<file path="src/rtl/cmp_arbiter_pkg.sv">
// Shared definitions for the compare arbiter: op-code constants and the
// result-select helper used by every comparator built on cmp_unit.
package cmp_arbiter_pkg;

    localparam int CMP_OP_W = 3;

    localparam logic [CMP_OP_W-1:0] CMP_OP_LT = 3'd0;
    localparam logic [CMP_OP_W-1:0] CMP_OP_LE = 3'd1;
    localparam logic [CMP_OP_W-1:0] CMP_OP_GT = 3'd2;
    localparam logic [CMP_OP_W-1:0] CMP_OP_GE = 3'd3;
    localparam logic [CMP_OP_W-1:0] CMP_OP_EQ = 3'd4;
    localparam logic [CMP_OP_W-1:0] CMP_OP_NE = 3'd5;

    // Derives every relation from one less-than and one equality; reserved codes give 0.
    function automatic logic cmp_select(
        input logic                lt,
        input logic                eq,
        input logic [CMP_OP_W-1:0] op
    );
        logic q;
        case (op)
            CMP_OP_LT: q = lt;
            CMP_OP_LE: q = lt | eq;
            CMP_OP_GT: q = ~(lt | eq);
            CMP_OP_GE: q = ~lt;
            CMP_OP_EQ: q = eq;
            CMP_OP_NE: q = ~eq;
            default:   q = 1'b0;
        endcase
        return q;
    endfunction

endpackage

</file>
<file path="src/rtl/cmp_unit.sv">
// Purely combinational W-bit comparator: signed/unsigned relational ops plus EQ/NE.
module cmp_unit
    import cmp_arbiter_pkg::*;
#(
    parameter int W = 32
) (
    input  logic [W-1:0]        a_i,
    input  logic [W-1:0]        b_i,
    input  logic [CMP_OP_W-1:0] op_i,
    input  logic                is_signed_i,
    output logic                q_o
);

    logic lt_s;
    logic eq_s;

    // Signed less-than reuses the unsigned comparator by flipping both sign bits.
    always_comb begin
        eq_s = (a_i == b_i);
        if (is_signed_i) begin
            lt_s = ({~a_i[W-1], a_i[W-2:0]} < {~b_i[W-1], b_i[W-2:0]});
        end else begin
            lt_s = (a_i < b_i);
        end
        q_o = cmp_select(lt_s, eq_s, op_i);
    end

endmodule

</file>
<file path="src/rtl/cmp_arbiter.sv">
// Round-robin arbiter sharing one registered cmp_unit among N requesters.
// Optional saturating per-requester grant counters: define CMP_ARB_STATS_EN.
module cmp_arbiter
    import cmp_arbiter_pkg::*;
#(
    parameter  int N     = 4,
    parameter  int W     = 32,
    parameter  int CNT_W = 16,
    localparam int IW    = $clog2(N)
) (
    input  logic                  clk,
    input  logic                  rst,
    input  logic [N-1:0]          req_i,
    input  logic [CMP_OP_W*N-1:0] op_i,
    input  logic [N-1:0]          signed_i,
    input  logic [W*N-1:0]        a_i,
    input  logic [W*N-1:0]        b_i,
    output logic [N-1:0]          gnt_o,
    output logic                  rsp_valid_o,
    output logic [IW-1:0]         rsp_id_o,
    output logic                  rsp_q_o,
    input  logic                  rsp_ready_i
`ifdef CMP_ARB_STATS_EN
    ,
    output logic [CNT_W*N-1:0]    grant_cnt_o
`endif
);

    localparam logic [1:0] ST_IDLE = 2'd0;
    localparam logic [1:0] ST_CALC = 2'd1;
    localparam logic [1:0] ST_RESP = 2'd2;

    if (N < 2) begin : g_bad_n
        $error("cmp_arbiter: N must be at least 2");
    end
    if (CNT_W < 1) begin : g_bad_cnt_w
        $error("cmp_arbiter: CNT_W must be at least 1");
    end
    if (W < 2) begin : g_bad_w
        $error("cmp_arbiter: W must be at least 2");
    end

    logic [1:0]          state_q;
    logic [1:0]          state_d;
    logic [IW-1:0]       ptr_q;
    logic [IW-1:0]       ptr_d;
    logic [IW-1:0]       rsp_id_q;
    logic                rsp_q_q;
    logic [W-1:0]        a_q;
    logic [W-1:0]        b_q;
    logic [CMP_OP_W-1:0] op_q;
    logic                sgn_q;

    logic [IW:0]         idx_s;
    logic [IW-1:0]       win_s;
    logic                found_s;
    logic                take_s;
    logic [N-1:0]        gnt_s;
    logic [W-1:0]        a_sel_s;
    logic [W-1:0]        b_sel_s;
    logic [CMP_OP_W-1:0] op_sel_s;
    logic                sgn_sel_s;
    logic                cmp_q_s;

    // Round-robin search: first set request at or above ptr, wrapping past N-1.
    always_comb begin
        win_s   = '0;
        found_s = 1'b0;
        idx_s   = '0;
        for (int i = 0; i < N; i++) begin
            idx_s = {1'b0, ptr_q} + (IW+1)'(i);
            if (idx_s >= (IW+1)'(N)) begin
                idx_s = idx_s - (IW+1)'(N);
            end else begin
                idx_s = idx_s;
            end
            if (!found_s && req_i[idx_s[IW-1:0]]) begin
                found_s = 1'b1;
                win_s   = idx_s[IW-1:0];
            end else begin
                found_s = found_s;
            end
        end
    end

    assign take_s = (state_q == ST_IDLE) && found_s;

    // Grant pulse is combinational so the requester sees it in its capture cycle.
    always_comb begin
        gnt_s = '0;
        if (take_s && !rst) begin
            gnt_s[win_s] = 1'b1;
        end else begin
            gnt_s = '0;
        end
    end

    // Operand mux selecting the winning requester's lane.
    always_comb begin
        a_sel_s   = '0;
        b_sel_s   = '0;
        op_sel_s  = '0;
        sgn_sel_s = 1'b0;
        for (int k = 0; k < N; k++) begin
            if (win_s == IW'(k)) begin
                a_sel_s   = a_i[k*W +: W];
                b_sel_s   = b_i[k*W +: W];
                op_sel_s  = op_i[k*CMP_OP_W +: CMP_OP_W];
                sgn_sel_s = signed_i[k];
            end else begin
                a_sel_s   = a_sel_s;
            end
        end
    end

    cmp_unit #(
        .W (W)
    ) u_cmp (
        .a_i         (a_q),
        .b_i         (b_q),
        .op_i        (op_q),
        .is_signed_i (sgn_q),
        .q_o         (cmp_q_s)
    );

    // FSM next state; ptr advances past the winner only on the response handshake.
    always_comb begin
        state_d = state_q;
        ptr_d   = ptr_q;
        case (state_q)
            ST_IDLE: begin
                if (found_s) begin
                    state_d = ST_CALC;
                end else begin
                    state_d = ST_IDLE;
                end
            end
            ST_CALC: begin
                state_d = ST_RESP;
            end
            ST_RESP: begin
                if (rsp_ready_i) begin
                    state_d = ST_IDLE;
                    if (rsp_id_q == IW'(N-1)) begin
                        ptr_d = '0;
                    end else begin
                        ptr_d = rsp_id_q + IW'(1);
                    end
                end else begin
                    state_d = ST_RESP;
                end
            end
            default: begin
                state_d = ST_IDLE;
            end
        endcase
    end

    // State, pointer, operand latches and response register.
    always_ff @(posedge clk or posedge rst) begin
        if (rst) begin
            state_q  <= ST_IDLE;
            ptr_q    <= '0;
            rsp_id_q <= '0;
            rsp_q_q  <= 1'b0;
            a_q      <= '0;
            b_q      <= '0;
            op_q     <= '0;
            sgn_q    <= 1'b0;
        end else begin
            state_q <= state_d;
            ptr_q   <= ptr_d;
            if (take_s) begin
                a_q      <= a_sel_s;
                b_q      <= b_sel_s;
                op_q     <= op_sel_s;
                sgn_q    <= sgn_sel_s;
                rsp_id_q <= win_s;
            end
            if (state_q == ST_CALC) begin
                rsp_q_q <= cmp_q_s;
            end
        end
    end

    assign gnt_o       = gnt_s;
    assign rsp_valid_o = (state_q == ST_RESP);
    assign rsp_id_o    = rsp_id_q;
    assign rsp_q_o     = rsp_q_q;

`ifdef CMP_ARB_STATS_EN
    logic [CNT_W-1:0] cnt_q [N];

    // Per-requester grant counters, saturating at all-ones.
    always_ff @(posedge clk or posedge rst) begin
        if (rst) begin
            for (int k = 0; k < N; k++) begin
                cnt_q[k] <= '0;
            end
        end else begin
            for (int k = 0; k < N; k++) begin
                if (gnt_s[k] && (cnt_q[k] != {CNT_W{1'b1}})) begin
                    cnt_q[k] <= cnt_q[k] + CNT_W'(1);
                end
            end
        end
    end

    // Flatten counters onto the output bus.
    always_comb begin
        grant_cnt_o = '0;
        for (int k = 0; k < N; k++) begin
            grant_cnt_o[k*CNT_W +: CNT_W] = cnt_q[k];
        end
    end
`endif

endmodule
</file>
<file path="config.mk">
export PLATFORM = ihp-sg13g2
export DESIGN_NAME = cmp_arbiter
export DESIGN_NICKNAME = d
export VERILOG_FILES = /design/src/rtl/cmp_arbiter_pkg.sv /design/src/rtl/cmp_unit.sv /design/src/rtl/cmp_arbiter.sv
export SDC_FILE = /design/constraint.sdc
export NUM_CORES = 1
export LEC_CHECK = 0
export BUFFER_PORTS_ARGS = -buffer_cell sg13g2_buf_2
export CAP_MARGIN = 20
export CORE_UTILIZATION = 25
export CTS_BUF_LIST = sg13g2_buf_4
export CTS_CLUSTER_DIAMETER = 200
export CTS_CLUSTER_SIZE = 5
export DETAILED_ROUTE_END_ITERATION = 12
export GPL_TIMING_DRIVEN = 0
export PLACE_DENSITY = 0.49
export SLEW_MARGIN = 20
export SYNTH_ARGS = -nofsm -noshare
export SYNTH_HDL_FRONTEND = slang
export SYNTH_SLANG_ARGS = --single-unit
export TNS_END_PERCENT = 30
</file>
<file path="constraint.sdc">
create_clock -name clk -period 5.2 [get_ports clk]
set_clock_uncertainty 0.1 [all_clocks]
set_input_delay 0.78 -clock clk [delete_from_list [all_inputs] [get_ports clk]]
set_output_delay 0.78 -clock clk [all_outputs]
set_load 0.01 [all_outputs]
</file>
-- Word level (Yosys, flattened, before mapping)
Index checks and enable logic that the tools add are counted.
Widths: inputs -> output; s select.
- logic and storage cells: 105
- bits in registers: 75
- output and inout port bits: 8
- input port bits: 279
- magnitude comparators: 12
- reductions and logical operators: 14
- eq/ne operators: 12
- bitwise gates (word level): 6
- mux-type cells: 45
- add/subtract/negate cells: 8
- operator list (kind ; count):
    $mux 32 ; 8
    $lt 32x32->1 ; 2
    $eq 32x32->1 ; 1
    $mux 2 ; 10
    $lt 2x3->1 const B ; 5
    $mux 1 ; 15
    $mux 3 ; 4
    $ge 3x3->1 const B ; 3
    $bmux 1 s2 ; 4
    $eq 2x2->1 const B ; 4
    $sub 2x1->2 const B ; 4
    $add 2x2->3 const B ; 2
    $eq 3x2->1 const B ; 2
    $eq 3x3->1 const B ; 2
    $logic_and 1x1->1 ; 6
    $pmux 1 s6 ; 1
    $pmux 2 s3 ; 1
    $not 1->1 ; 5
    $eq 2x1->1 const B ; 2
    $logic_not 1->1 ; 4
    $logic_not 2->1 ; 2
    $mux 4 ; 1
    $add 2x1->3 const B ; 1
    $eq 3x1->1 const B ; 1
    7 further kinds ; 7

-- Longest topological paths before layout
Gate-level depths: netlist (run 1).
- depth after elaboration: 19
- mapped depth: 9

-- Hierarchy
A second synthesis (run 1) with hierarchy kept.
- cell total of the unflattened synthesis: 765
- area total of the unflattened synthesis: 11170.4 sq um
- by module, submodules not included (module ; instances ; seq. area each (sq um) ; area an instance (sq um) ; cells an instance):
    cmp_arbiter ; 1 ; 3674.2 ; 9720.8 ; 621
    cmp_unit ; 1 ; 0.0 ; 1449.6 ; 144

-- Worst setup path after synthesis (run 1)
No wires, ideal clock.
- path kind: input -> output
- start point: input req_i[0]
- end point: output gnt_o[0]
- data required time: 4320 ps
- cell stages on the path: 7
- arrival time: 1605 ps
- path slack: 2715 ps
- cell sequence: a21oi_1 > o21ai_1 > a21o_1 > buf_2 > buf_2 > inv_1 > nor4_1
- word-level cells in the longest chain between the ends: 17
- elaborated cells between the ends (all ways): 30
- those cells by class: order compare (2); mux (19); reduce/logical (9)
- RTL lines (item ; line ; RTL):
    start, declared ; cmp_arbiter.sv:13 ; input logic [N-1:0] req_i,
    $bmux 1 s2 ; cmp_arbiter.sv:77 ; if (!found_s && req_i[idx_s[IW-1:0]]) begin
    $mux 1 (not written as such) ; cmp_arbiter.sv:77 ;
    $mux 1 ; cmp_arbiter.sv:77 ;
    $logic_not 1->1 ; cmp_arbiter.sv:77 ;
    $logic_and 1x1->1 ; cmp_arbiter.sv:77 ;
    $mux 1 ; cmp_arbiter.sv:77 ;
    $logic_not 1->1 ; cmp_arbiter.sv:77 ;
    $logic_and 1x1->1 ; cmp_arbiter.sv:77 ;
    $mux 1 ; cmp_arbiter.sv:77 ;
    $logic_not 1->1 ; cmp_arbiter.sv:77 ;
    $logic_and 1x1->1 ; cmp_arbiter.sv:77 ;
    $mux 2 ; cmp_arbiter.sv:77 ;
    $lt 2x3->1 (not written as such) or $ge 2x1->1 (tied branches) ; cmp_arbiter.sv:92 ; gnt_s[win_s] = 1'b1;
    $logic_and 1x1->1 (not written as such) ; cmp_arbiter.sv:92 ;
    $mux 1 (not written as such) ; cmp_arbiter.sv:92 ;
    $demux 1 s2 ; cmp_arbiter.sv:92 ;
    $mux 4 (*) ; cmp_arbiter.sv:91 ; if (take_s && !rst) begin
    end, declared ; cmp_arbiter.sv:18 ; output logic [N-1:0] gnt_o,
Mark *: on every way between the ends. The rest lies on a longest branch, timed or not. The select of a mux whose other input is x is not followed.

-- Worst setup path after layout (run 1)
- start point: input req_i[0]
- end point: output gnt_o[1]
The elaborated chain is that of the path after synthesis.

==> results of run 1 <==
==> flip-flops by register name, indices dropped and copies added (netlist names) <==
| name | count |
|---|---|
| op_q | 3 |
| a_q | 32 |
| ptr_q | 2 |
| sgn_q | 1 |
| rsp_q_o | 1 |
| rsp_id_o | 2 |
| b_q | 32 |
| state_q | 2 |
==> cells by family (layout without fill, tap and decap cells) <==
family,Yosys count,count (layout)
DFF,75,75
muxes,120,120
and+or+nand+nor,115,115
buffers and inverters,52,399
xor gates and xnor gates,18,18
AOI/OAI and AO/OA,61,61
==> report_power, final <==
group | internal, W | switching, W
logic | 0.000889 | 0.000621
clock network | 0.000122 | 0.000138
registers | 0.00119 | 0.000153
==> worst max-delay path by stage <==
| stage | cells after the start | start | end |
|---|---|---|---|
| finish | 11 | req_i[0] | gnt_o[1] |
| detailed placement | 11 | req_i[0] | gnt_o[1] |
| global placement | 2 | rst | a_q[12]$_DFFE_PP0P_ |
| floorplan | 7 | req_i[0] | gnt_o[0] |
| global route | 11 | req_i[0] | gnt_o[1] |
| CTS | 11 | req_i[0] | gnt_o[1] |
==> critical path, stage by stage <==
cell	delay [ps]
sg13g2_buf_2	80
sg13g2_a21oi_1	70
sg13g2_o21ai_1	90
sg13g2_a21o_1	120
sg13g2_buf_2	120
sg13g2_buf_1	320
sg13g2_buf_2	190
sg13g2_buf_1	250
sg13g2_inv_1	100
sg13g2_nor4_1	140
sg13g2_buf_2	120
==> layout make-up <==
class | count | area [µm²] | area share, %
clock buffers | 17 | 247 | 1.94
repair buffers | 325 | 2880 | 22.6
multi-input cells | 314 | 5480 | 43.1
inverters | 25 | 136 | 1.07
plain buffers | 27 | 278 | 2.18
clock inverters | 5 | 27.2 | 0.214
flip-flops and latches | 75 | 3670 | 28.9
==> per-stage QoR <==
stage	cells	instance area [µm²]
4_1_cts	788	12700
6_report	788	12700
3_3_place_gp	727	12200
2_1_floorplan	441	9570
3_5_place_dp	766	12500
5_1_grt	788	12700
==> cell usage after synthesis (5+ instances only) <==
library cell	instances	area share (%)
sg13g2_a21o_1	5	0.66
sg13g2_a21oi_1	10	0.95
sg13g2_a221oi_1	10	1.5
sg13g2_buf_1	8	0.61
sg13g2_buf_2	12	1.1
sg13g2_buf_4	6	0.91
sg13g2_dfrbpq_1	75	38
sg13g2_inv_1	25	1.4
sg13g2_mux2_1	51	9.7
sg13g2_mux4_1	68	27
sg13g2_nand2_1	30	2.3
sg13g2_nand2b_1	24	2.3
sg13g2_nand3_1	6	0.57
sg13g2_nor2_1	7	0.53
sg13g2_nor2b_1	16	1.5
sg13g2_nor4_1	11	1.3
sg13g2_o21ai_1	34	3.2
sg13g2_xnor2_1	7	1.1
sg13g2_xor2_1	11	1.7
==> routing by layer <==
metal	track usage [%]	part of all wire (%)	routed length (µm)	up-vias
Metal5	0	0	0	-
Metal4	0	0.94	287	0
Metal3	11.7	43	13200	22
Metal2	18.6	56	17000	2122
Metal1	-	-	-	2509
==> results.md, run 1 <==
- Outcome: finished with violations
- Violated checks: max-fanout violations
- Total standard cell area after synthesis: between 9000 and 10000 µm²
- Fin. max-slew vios: 0
- Number of cells upsized or downsized after cts: 0
- Layout area overhead: 32.9%
- Port Buffers: 286
- Register bit count reported by yosys: between 70 and 80
- Netlist cell types: 32
- WHS Path Cells: 2
- Max-slew headroom: 80.7%
- Routed WL per cell: between 30 and 40 µm
- Category of the worst setup path capture point: output port
- Share of the synthesized area in compound gates (AO/OA/AOI/OAI): under 10%
- Total CTS buffers: 17
- Worst min-delay path class: reg -> reg
- Via count: between 4000 and 5000
- Fill cell instance count of the final layout: 2477
- Share of post-route cells with drive strength above 1: 41.6%
- Post-Synthesis Net Count: 720
- Initial core utilization: between 20 and 30%
- FMAX: 306 MHz
- Maximum count of clock buffers along a single path: 2
- Final hold slack: just under 200 ps
- Sum Neg Setup Slack: 0 ps
- Most common cell after layout, fill and taps aside: sg13g2_buf_2
- Number of optimization iterations in the first detailed-route pass: 4
- Prevailing post-synth register cell: sg13g2_dfrbpq_1
- Most frequent cells in the layout: 298 x sg13g2_buf_2, 75 x sg13g2_dfrbpq_1, 68 x sg13g2_mux4_1
- Total number of H-tree levels: 4
- Final wirelength: between 30000 and 40000 µm
- Worst Setup Path Type: in -> out
- Vias in the first global route: 5175
- Largest net degree at the start of global routing: 17
- Portion of the clock cycle consumed by the worst path in the final layout: 62.8%
- CTS tree: built
- Site Rows: 51
- Max Cap Violations: 0
- Startpoint kind of the worst setup timing path: input pin
- Core Region: about 38000 µm²
- Remaining routing DRC violations: 0
- First-iteration detailed-routing DRC count: roughly 220
- Length in cells of the worst reg-to-reg path: 9
- Power per cell area: between 200 and 250 nW/µm²
- Synthesized netlist cell count: between 400 and 500
- Global-route wire length before repair: 42600 µm
- Worst-case hold path end point: ptr_q[0]$_DFFE_PP0P_
- Finished Core Util: about a third
- Final setup slack of the worst path: around 1900 ps
- Total Nets Final: 1064
- Count of inserted antenna diode cells: 0
- Tapcells: 0
- Routability cong.: just under 0.6
- Number of top-level design ports: approximately 290
- Clock Sink Count: 75
- Worst slack, placed: about 1900 ps
- Peak ir drop on the vdd network: 1.76 mV
- Number of antenna violations at the first check in global routing: 0
- Die outline area: approximately 53000 µm²
- Data arrival time of the critical path: between 2000 and 2500 ps
- Share of synthesized cell area in and, or, nand and nor gates: between 10% and 20%
- Die height: 231 µm
- Finish-stage setup viols: 0
- Combinational family with the most area after synthesis: multiplexers
- Congestion Overflow GR: 0
- Overall die width: 231 µm
- Unrepaired setup endpoints after global routing: false
- Postcts setup bufs: 0
- Overall routing resource usage: 7.41%
- Number of buffers inserted for hold repair after clock tree synthesis: 0
- Total number of yosys warnings: 1
- Power, Total: roughly 0.0031 W
- Detailed Place HPWL: roughly 26000 µm
- Reg-to-Reg End: a_q[26]$_DFFE_PP0P_
- Clock Latency Late Sink: approximately 290 ps
- CP required: around 4300 ps
- Critical register-to-register path startpoint: ptr_q[1]$_DFFE_PP0P_
- Startpoint of the tightest hold check path: ptr_q[0]$_DFFE_PP0P_
- Multiplexer share of the synthesized area: 36.9%
- Drt via density: 5.90
- Endpoints failing hold: 0
- Post-detailed-route count of antenna-violating nets: 0
- CTS root buf: sg13g2_buf_4
- Slew of the pin with the lowest slew margin: 483 ps
- Static power due to leakage: 1630 nW
- Largest driver fanout on the critical path: 8
- Final critical delay including setup and external delays: approximately 3300 ps
- Post-Syn Area per Cell: roughly 22 µm²
- Clock-pin slew on the worst setup and hold paths: 40 ps
- Number of max-fanout violations in the final report: 1
- Reg2reg setup slack: 2900 ps
- Share of the yosys chip area belonging to registers: 38.4%
- Synthesized-area fraction occupied by xor and xnor cells: 2.73%
No activity file was read; power rests on OpenSTA's default activity.
==> run 2, diff against run 1 <==
- ABC_AREA: not set -> 1
- PLACE_DENSITY: 0.49 -> 0.48
- clock period: 5.2 -> 3.4 ns (I/O delays scaled with it)
==> run 2 against run 1 <==
Effect of this change:
- the flow still finishes with violations (max-fanout violations)
- non-clock buffer count up 40
- worst setup slack worse by 1600 ps
- via count up 47%
- final cell count up 56%
- hold slack better by 9.5 ps
- die area up 15%
- highest routed layer is now Metal5
- cell area up 14%
- clock-buffer cell count unchanged
==> results.md, run 2 <==
- Worst min-delay path class: reg -> reg
- CP required: 2790 ps (-1530 ps)
- Final wirelength: 44800 µm (+47%)
- Largest driver fanout on the critical path: 8 (unchanged)
- Share of the yosys chip area belonging to registers: 32.6% (-5.8 points)
- Congestion Overflow GR: 0 (unchanged)
- Remaining routing DRC violations: 0 (unchanged)
- Sum Neg Setup Slack: 0 ps (unchanged)
- Total CTS buffers: 17 (unchanged)
- Violated checks: max-fanout violations
- Number of cells upsized or downsized after cts: 0 (unchanged)
- Slowest cell delay on critical path: 330 ps (about the same)
- Detailed Place HPWL: 38700 µm (+48%)
- Category of the worst setup path capture point: output port
- Post-synth top area cell: sg13g2_dfrbpq_1
- Number of max-fanout violations in the final report: 1 (unchanged)
- Core Region: 44000 µm² (+17%)
- Number of standard cells in the layout, taps in and fillers out: 1233 (+56%)
- Startpoint kind of the worst setup timing path: register
- Fin. max-slew vios: 0 (unchanged)
- FMAX: roughly 320 MHz
- Final hold slack: 206 ps (+9.52 ps)
- Number of buffers inserted for hold repair after clock tree synthesis: 0 (unchanged)
- Number of antenna violations at the first check in global routing: 0 (unchanged)
- Tapcells: 0 (unchanged)
- Category of cells accounting for the largest share of critical-path delay: buffers and inverters
- Post-detailed-route count of antenna-violating nets: 0 (unchanged)
- Crit-path cells: buf_16 > buf_1 > xnor2_1 > nand2_1 > nand2_2 > nor3_2 > nand2_2 > nand2_2 > nor2_2 > inv_4 > nor2_2 > buf_8 > buf_16 > buf_1 > inv_1 > nor3_1 > buf_2
- Final setup slack of the worst path: 294 ps (-1640 ps)
- Fill cell instance count of the final layout: 3063 (+24%)
- Slew of the pin with the lowest slew margin: 441 ps (-42.6 ps)
- Via count: 6841 (+47%)
- Synthesized netlist cell count: 866 (+96%)
- Global-route wire length before repair: 60800 µm (+43%)
- Max Cap Violations: 0 (unchanged)
- CTS tree: built
- Max-slew headroom: 82.4% (+1.7 points)
- Site Rows: 55 (+7.8%)
- Post-Synthesis Net Count: 1145 (+59%)
- Overall die width: 247 µm (+7.2%)
- Most frequently used cell type in the post-synthesis netlist: sg13g2_nand2_1
- Overall routing resource usage: 9.57% (+2.2 points)
- Reg-to-Reg End: a_q[18]$_DFFE_PP0P_
- Outcome: finished with violations
- Layout area overhead: 29.3%
- Count of inserted antenna diode cells: 0 (unchanged)
- Reg2reg setup slack: 550 ps (-2350 ps)
- Most frequent CP cell: sg13g2_nand2_2
- Total Nets Final: 1509 (+42%)
- Prevailing post-synth register cell: sg13g2_dfrbpq_1
- Share of Yosys cell area claimed by the top area cell type: 32.6% (-5.8 points)
- Largest net degree at the start of global routing: 17 (unchanged)
- Worst path slowest cell: sg13g2_buf_1
- Number of top-level design ports: 287 (unchanged)
- Biggest regs: a_q (32), b_q (32), op_q (3)
- Top cells by instance count after synthesis: 256 x sg13g2_nand2_1, 96 x sg13g2_a21oi_1, 75 x sg13g2_dfrbpq_1
- Netlist cell types: 30 (-6.3%)
- Startpoint of the tightest hold check path: rsp_q_o$_DFFE_PP0P_
- Most frequent cells in the layout: 288 x sg13g2_buf_2, 256 x sg13g2_nand2_1, 96 x sg13g2_a21oi_1
- Sum of buffers and inverters on the critical path: 8 (+1)
- Data arrival time of the critical path: 2500 ps (+110 ps)
- Register bit count reported by yosys: 75 (unchanged)
- Clock Latency Late Sink: 300 ps (about the same)
- Portion of the clock cycle consumed by the worst path in the final layout: 91.4%
- Die height: 247 µm (+7.2%)
- Number of cells after detailed placement: 1211 (+58%)
- Finish-stage setup viols: 0 (unchanged)
- Dominant cells by area after synthesis: sg13g2_dfrbpq_1 33%, sg13g2_nand2_1 16%, sg13g2_a21oi_1 7.7%, sg13g2_a21oi_2 7.2%, sg13g2_buf_16 4.4%
- Unrepaired setup endpoints after global routing: false
- Routability cong.: 0.583 (-2.1%)
- Postcts setup bufs: 0 (unchanged)
- Levels on crit path: 17 (+6)
- CTS root buf: sg13g2_buf_4
- Port Buffers: 286 (unchanged)
- Share of post-route cells with drive strength above 1: 35.7% (-5.9 points)
- Worst Setup SP: ptr_q[0]$_DFFE_PP0P_
- Total number of yosys warnings: 1 (unchanged)
- Drt via density: 5.55 (-6.0%)
- Most common cell after layout, fill and taps aside: sg13g2_buf_2
- Routed WL per cell: 36.3 µm (-6.0%)
- Worst setup endpoint: gnt_o[1]
- Initial core utilization: 25.6% (+0.19 points)
- First-iteration detailed-routing DRC count: 266 (+24%)
- Clock-pin slew on the worst setup and hold paths: 40 ps (about the same)
- Clock Sink Count: 75 (unchanged)
- Vias in the first global route: 7227 (+40%)
- Maximum count of clock buffers along a single path: 2 (unchanged)
- Post-Syn Area per Cell: 13.0 µm² (-40%)
- Endpoints failing hold: 0 (unchanged)
- Length in cells of the worst reg-to-reg path: 19 (+10)
- Worst Setup Path Type: reg -> out
- Total number of H-tree levels: 4 (unchanged)
- Critical register-to-register path startpoint: ptr_q[0]$_DFFE_PP0P_
- Die outline area: 61200 µm² (+15%)
- Number of optimization iterations in the first detailed-route pass: 4 (unchanged)
- Total standard cell area after synthesis: 11300 µm² (+18%)
- Final critical delay including setup and external delays: 3110 ps
- Worst slack, placed: 433 ps (-1440 ps)
-- run 2: changes by cell type after synthesis, moves of 16 or more --
cell             change
sg13g2_nor2b_1      +34
sg13g2_and3_1       +23
sg13g2_a21oi_2      +56
sg13g2_inv_1        +35
sg13g2_mux4_1       -68
sg13g2_buf_8        +16
sg13g2_nand3_1      +48
sg13g2_nor2_1       +52
sg13g2_nand2b_1     -20
sg13g2_nand2_1     +226
sg13g2_nand2_2      +30
sg13g2_a21oi_1      +86
sg13g2_mux2_1       -51
-- run 2: worst min path at each step --
stage / endpoint / cells after the start
after floorplan: b_q[25]$_DFFE_PP0P_ / 2
after global placement: b_q[27]$_DFFE_PP0P_ / 2
after detailed placement: rsp_q_o$_DFFE_PP0P_ / 2
after CTS: rsp_q_o$_DFFE_PP0P_ / 2
after global routing: state_q[1]$_DFF_PP0_ / 2
final: rsp_q_o$_DFFE_PP0P_ / 2
-- run 2: cell families (layout without fill, tap and decap cells) --
family,after synthesis,after routing,share of synthesized area [%]
flops,75,75,32.6
xor+xnor,7,7,0.902
buf+inv,111,478,13.0
compound gates,178,178,17.1
simple gates,495,495,36.4
-- run 2: metrics by stage --
| stage | instance area, µm² | util [%] |
|---|---|---|
| after CTS | 14600 | 33.1 |
| final | 14600 | 33.1 |
| after global routing | 14600 | 33.1 |
| after detailed placement | 14300 | 32.5 |
| after floorplan | 11300 | - |
| after global placement | 13900 | 31.5 |
-- run 2: area by class of cell --
cell class | instances | area (µm²) | area share (%)
repair buffers | 345 | 3020 | 20.8
inverters | 64 | 367 | 2.52
clock buffers | 17 | 247 | 1.69
clock inverters | 5 | 27.2 | 0.187
flip-flops and latches | 75 | 3670 | 25.2
multi-input cells | 680 | 6130 | 42.1
plain buffers | 47 | 1100 | 7.55
-- run 2: tightest hold or removal path: stages (launching register included) --
cell and delay, ps:
sg13g2_dfrbpq_1 190, sg13g2_a21oi_1 50, sg13g2_a21oi_1 30
-- run 2: routing by layer --
metal	track usage, %	wire (µm)	part of all wire, %
Metal2	22.3	22800	51
Metal3	16.4	21200	47
Metal5	0	17	0.038
Metal4	0.135	764	1.7
Power of run 2 is left out: the tool's default activity adds up to more than one toggle a clock period on the data nets, which glitch-free logic cannot reach.
==> run 3, diff against run 2 <==
- CORE_UTILIZATION: 25 -> 52
- PLACE_DENSITY: 0.48 -> 0.86
==> run 3 against run 2 <==
Effect of this change:
- the flow still finishes with violations (max-fanout violations)
- wire length fell by 18%
- clock-buffer cell count unchanged
- cell area did not move
==> results.md, run 3 (synthesis results as in run 2) <==
- Outcome: finished with violations
- Violated checks: max-fanout violations
- Largest net degree at the start of global routing: 17 (unchanged)
- Biggest regs: a_q (32), b_q (32), op_q (3)
- CTS tree: built
- Final wirelength: 36700 µm (-18%)
- Congestion Overflow GR: 0 (unchanged)
- Unrepaired setup endpoints after global routing: false
- Final setup slack of the worst path: 361 ps (+67.7 ps)
- Routed WL per cell: 29.8 µm (-18%)
- Final critical delay including setup and external delays: 3040 ps (-67.7 ps)
- Die outline area: 33200 µm² (-46%)
- Number of optimization iterations in the first detailed-route pass: 4 (unchanged)
- Post-detailed-route count of antenna-violating nets: 0 (unchanged)
- Clock Latency Late Sink: 290 ps (about the same)
- Overall routing resource usage: 14.5% (+5.0 points)
- Number of antenna violations at the first check in global routing: 0 (unchanged)
- FMAX: 329 MHz (+2.2%)
- Number of cells upsized or downsized after cts: 0 (unchanged)
- Remaining routing DRC violations: 0 (unchanged)
- Fill cell instance count of the final layout: 1109 (-64%)
- Tapcells: 0 (unchanged)
- Vias in the first global route: 7101 (-1.7%)
- Overall die width: 182 µm (-26%)
- Drt via density: 5.75 (+3.6%)
- Sum Neg Setup Slack: 0 ps (unchanged)
- Final hold slack: 204 ps (-1.83 ps)
- CP required: 2790 ps (about the same)
- Category of the worst setup path capture point: output port
- Worst Setup Path Type: reg -> out
- Worst slack, placed: 556 ps (+123 ps)
- Clock-pin slew on the worst setup and hold paths: 40 ps (about the same)
- Initial core utilization: 53.4% (+28 points)
- Routability cong.: 0.604 (+3.6%)
- Area used by multi-input combinational logic: 6130 µm² (unchanged)
- Share of post-route cells with drive strength above 1: 35.7% (unchanged)
- Count of inserted antenna diode cells: 0 (unchanged)
- Largest driver fanout on the critical path: 8 (unchanged)
- Layout area overhead: 29.3% (unchanged)
- Number of buffers inserted for hold repair after clock tree synthesis: 0 (unchanged)
- Total CTS buffers: 17 (unchanged)
- Worst min-delay path class: reg -> reg
- Max Cap Violations: 0 (unchanged)
- Maximum count of clock buffers along a single path: 2 (unchanged)
- Slew of the pin with the lowest slew margin: 423 ps (-17.5 ps)
- Port Buffers: 286 (unchanged)
- Via count: 7084 (+3.6%)
- Data arrival time of the critical path: 2430 ps (-70 ps)
- Clock Sink Count: 75 (unchanged)
- Most frequent cells in the layout: 288 x sg13g2_buf_2, 256 x sg13g2_nand2_1, 96 x sg13g2_a21oi_1
- Total number of H-tree levels: 4 (unchanged)
- Die height: 182 µm (-26%)
- Fin. max-slew vios: 0 (unchanged)
- Area taken by flip-flops and latches: 3670 µm² (unchanged)
- DP Area: 14300 µm² (unchanged)
- Core Region: 21100 µm² (-52%)
- Postcts setup bufs: 0 (unchanged)
- First-iteration detailed-routing DRC count: 450 (+69%)
- Endpoints failing hold: 0 (unchanged)
- CTS root buf: sg13g2_buf_4
- Portion of the clock cycle consumed by the worst path in the final layout: 89.4% (-2.0 points)
- Finish-stage setup viols: 0 (unchanged)
- Global-route wire length before repair: 52600 µm (-13%)
- Total Nets Final: 1509 (unchanged)
- Final design instance area without fill: 14600 µm² (unchanged)
- Most common cell after layout, fill and taps aside: sg13g2_buf_2
- Detailed Place HPWL: 31200 µm (-19%)
- Number of max-fanout violations in the final report: 1 (unchanged)
- Site Rows: 38 (-31%)
- Number of top-level design ports: 287 (unchanged)
- Startpoint kind of the worst setup timing path: register
- Max-slew headroom: 83.1% (+0.70 points)
==> run 3: final timing paths <==
check	startpoint	endpoint	slack (ps)	cells after the start
setup reg to reg	ptr_q[0]$_DFFE_PP0P_	a_q[2]$_DFFE_PP0P_	560	17
min in group asynchronous	rst	b_q[6]$_DFFE_PP0P_	540	3
hold / removal	rsp_q_o$_DFFE_PP0P_	rsp_q_o$_DFFE_PP0P_	200	2
hold reg to reg	rsp_q_o$_DFFE_PP0P_	rsp_q_o$_DFFE_PP0P_	200	2
setup / recovery	ptr_q[0]$_DFFE_PP0P_	gnt_o[1]	360	15
max in group asynchronous	rst	b_q[26]$_DFFE_PP0P_	1880	6
==> run 3: metrics by stage <==
step	util, %	cells
after floorplan	-	866
after global placement	65.7	1152
after detailed placement	67.7	1211
after CTS	69.0	1233
after global routing	69.0	1233
final	69.0	1233
==> run 3: critical path: stages, from the launching register on <==
cell             delay, ps
sg13g2_dfrbpq_1        250
sg13g2_buf_16          110
sg13g2_buf_1           160
sg13g2_o21ai_1         150
sg13g2_nand2b_2        150
sg13g2_nor3_2          120
sg13g2_nor2_1           60
sg13g2_nand2_2          40
sg13g2_nand2_2         120
sg13g2_nor2_2          120
sg13g2_buf_8           110
sg13g2_buf_16           70
sg13g2_buf_1           340
sg13g2_inv_1           110
sg13g2_nor3_1          100
sg13g2_buf_2           110
==> run 3: final cells by class <==
cell class	instances	area share [%]
Buffer	47	7.55
Clock inverter	5	0.187
Inverter	64	2.52
Timing Repair Buffer	345	20.8
Multi-Input combinational cell	680	42.1
Sequential cell	75	25.2
Clock buffer	17	1.69
==> run 3: metal layers <==
| metal | wire length (µm) | vias up | share of wire [%] | track usage [%] |
|---|---|---|---|---|
| Metal1 | - | 3598 | - | - |
| Metal2 | 17600 | 3209 | 48 | 34.5 |
| Metal3 | 17100 | 272 | 47 | 24.3 |
| Metal4 | 1990 | 5 | 5.4 | 0.486 |
| Metal5 | 36 | - | 0.098 | 0 |
Power of run 3 is left out for the same reason.
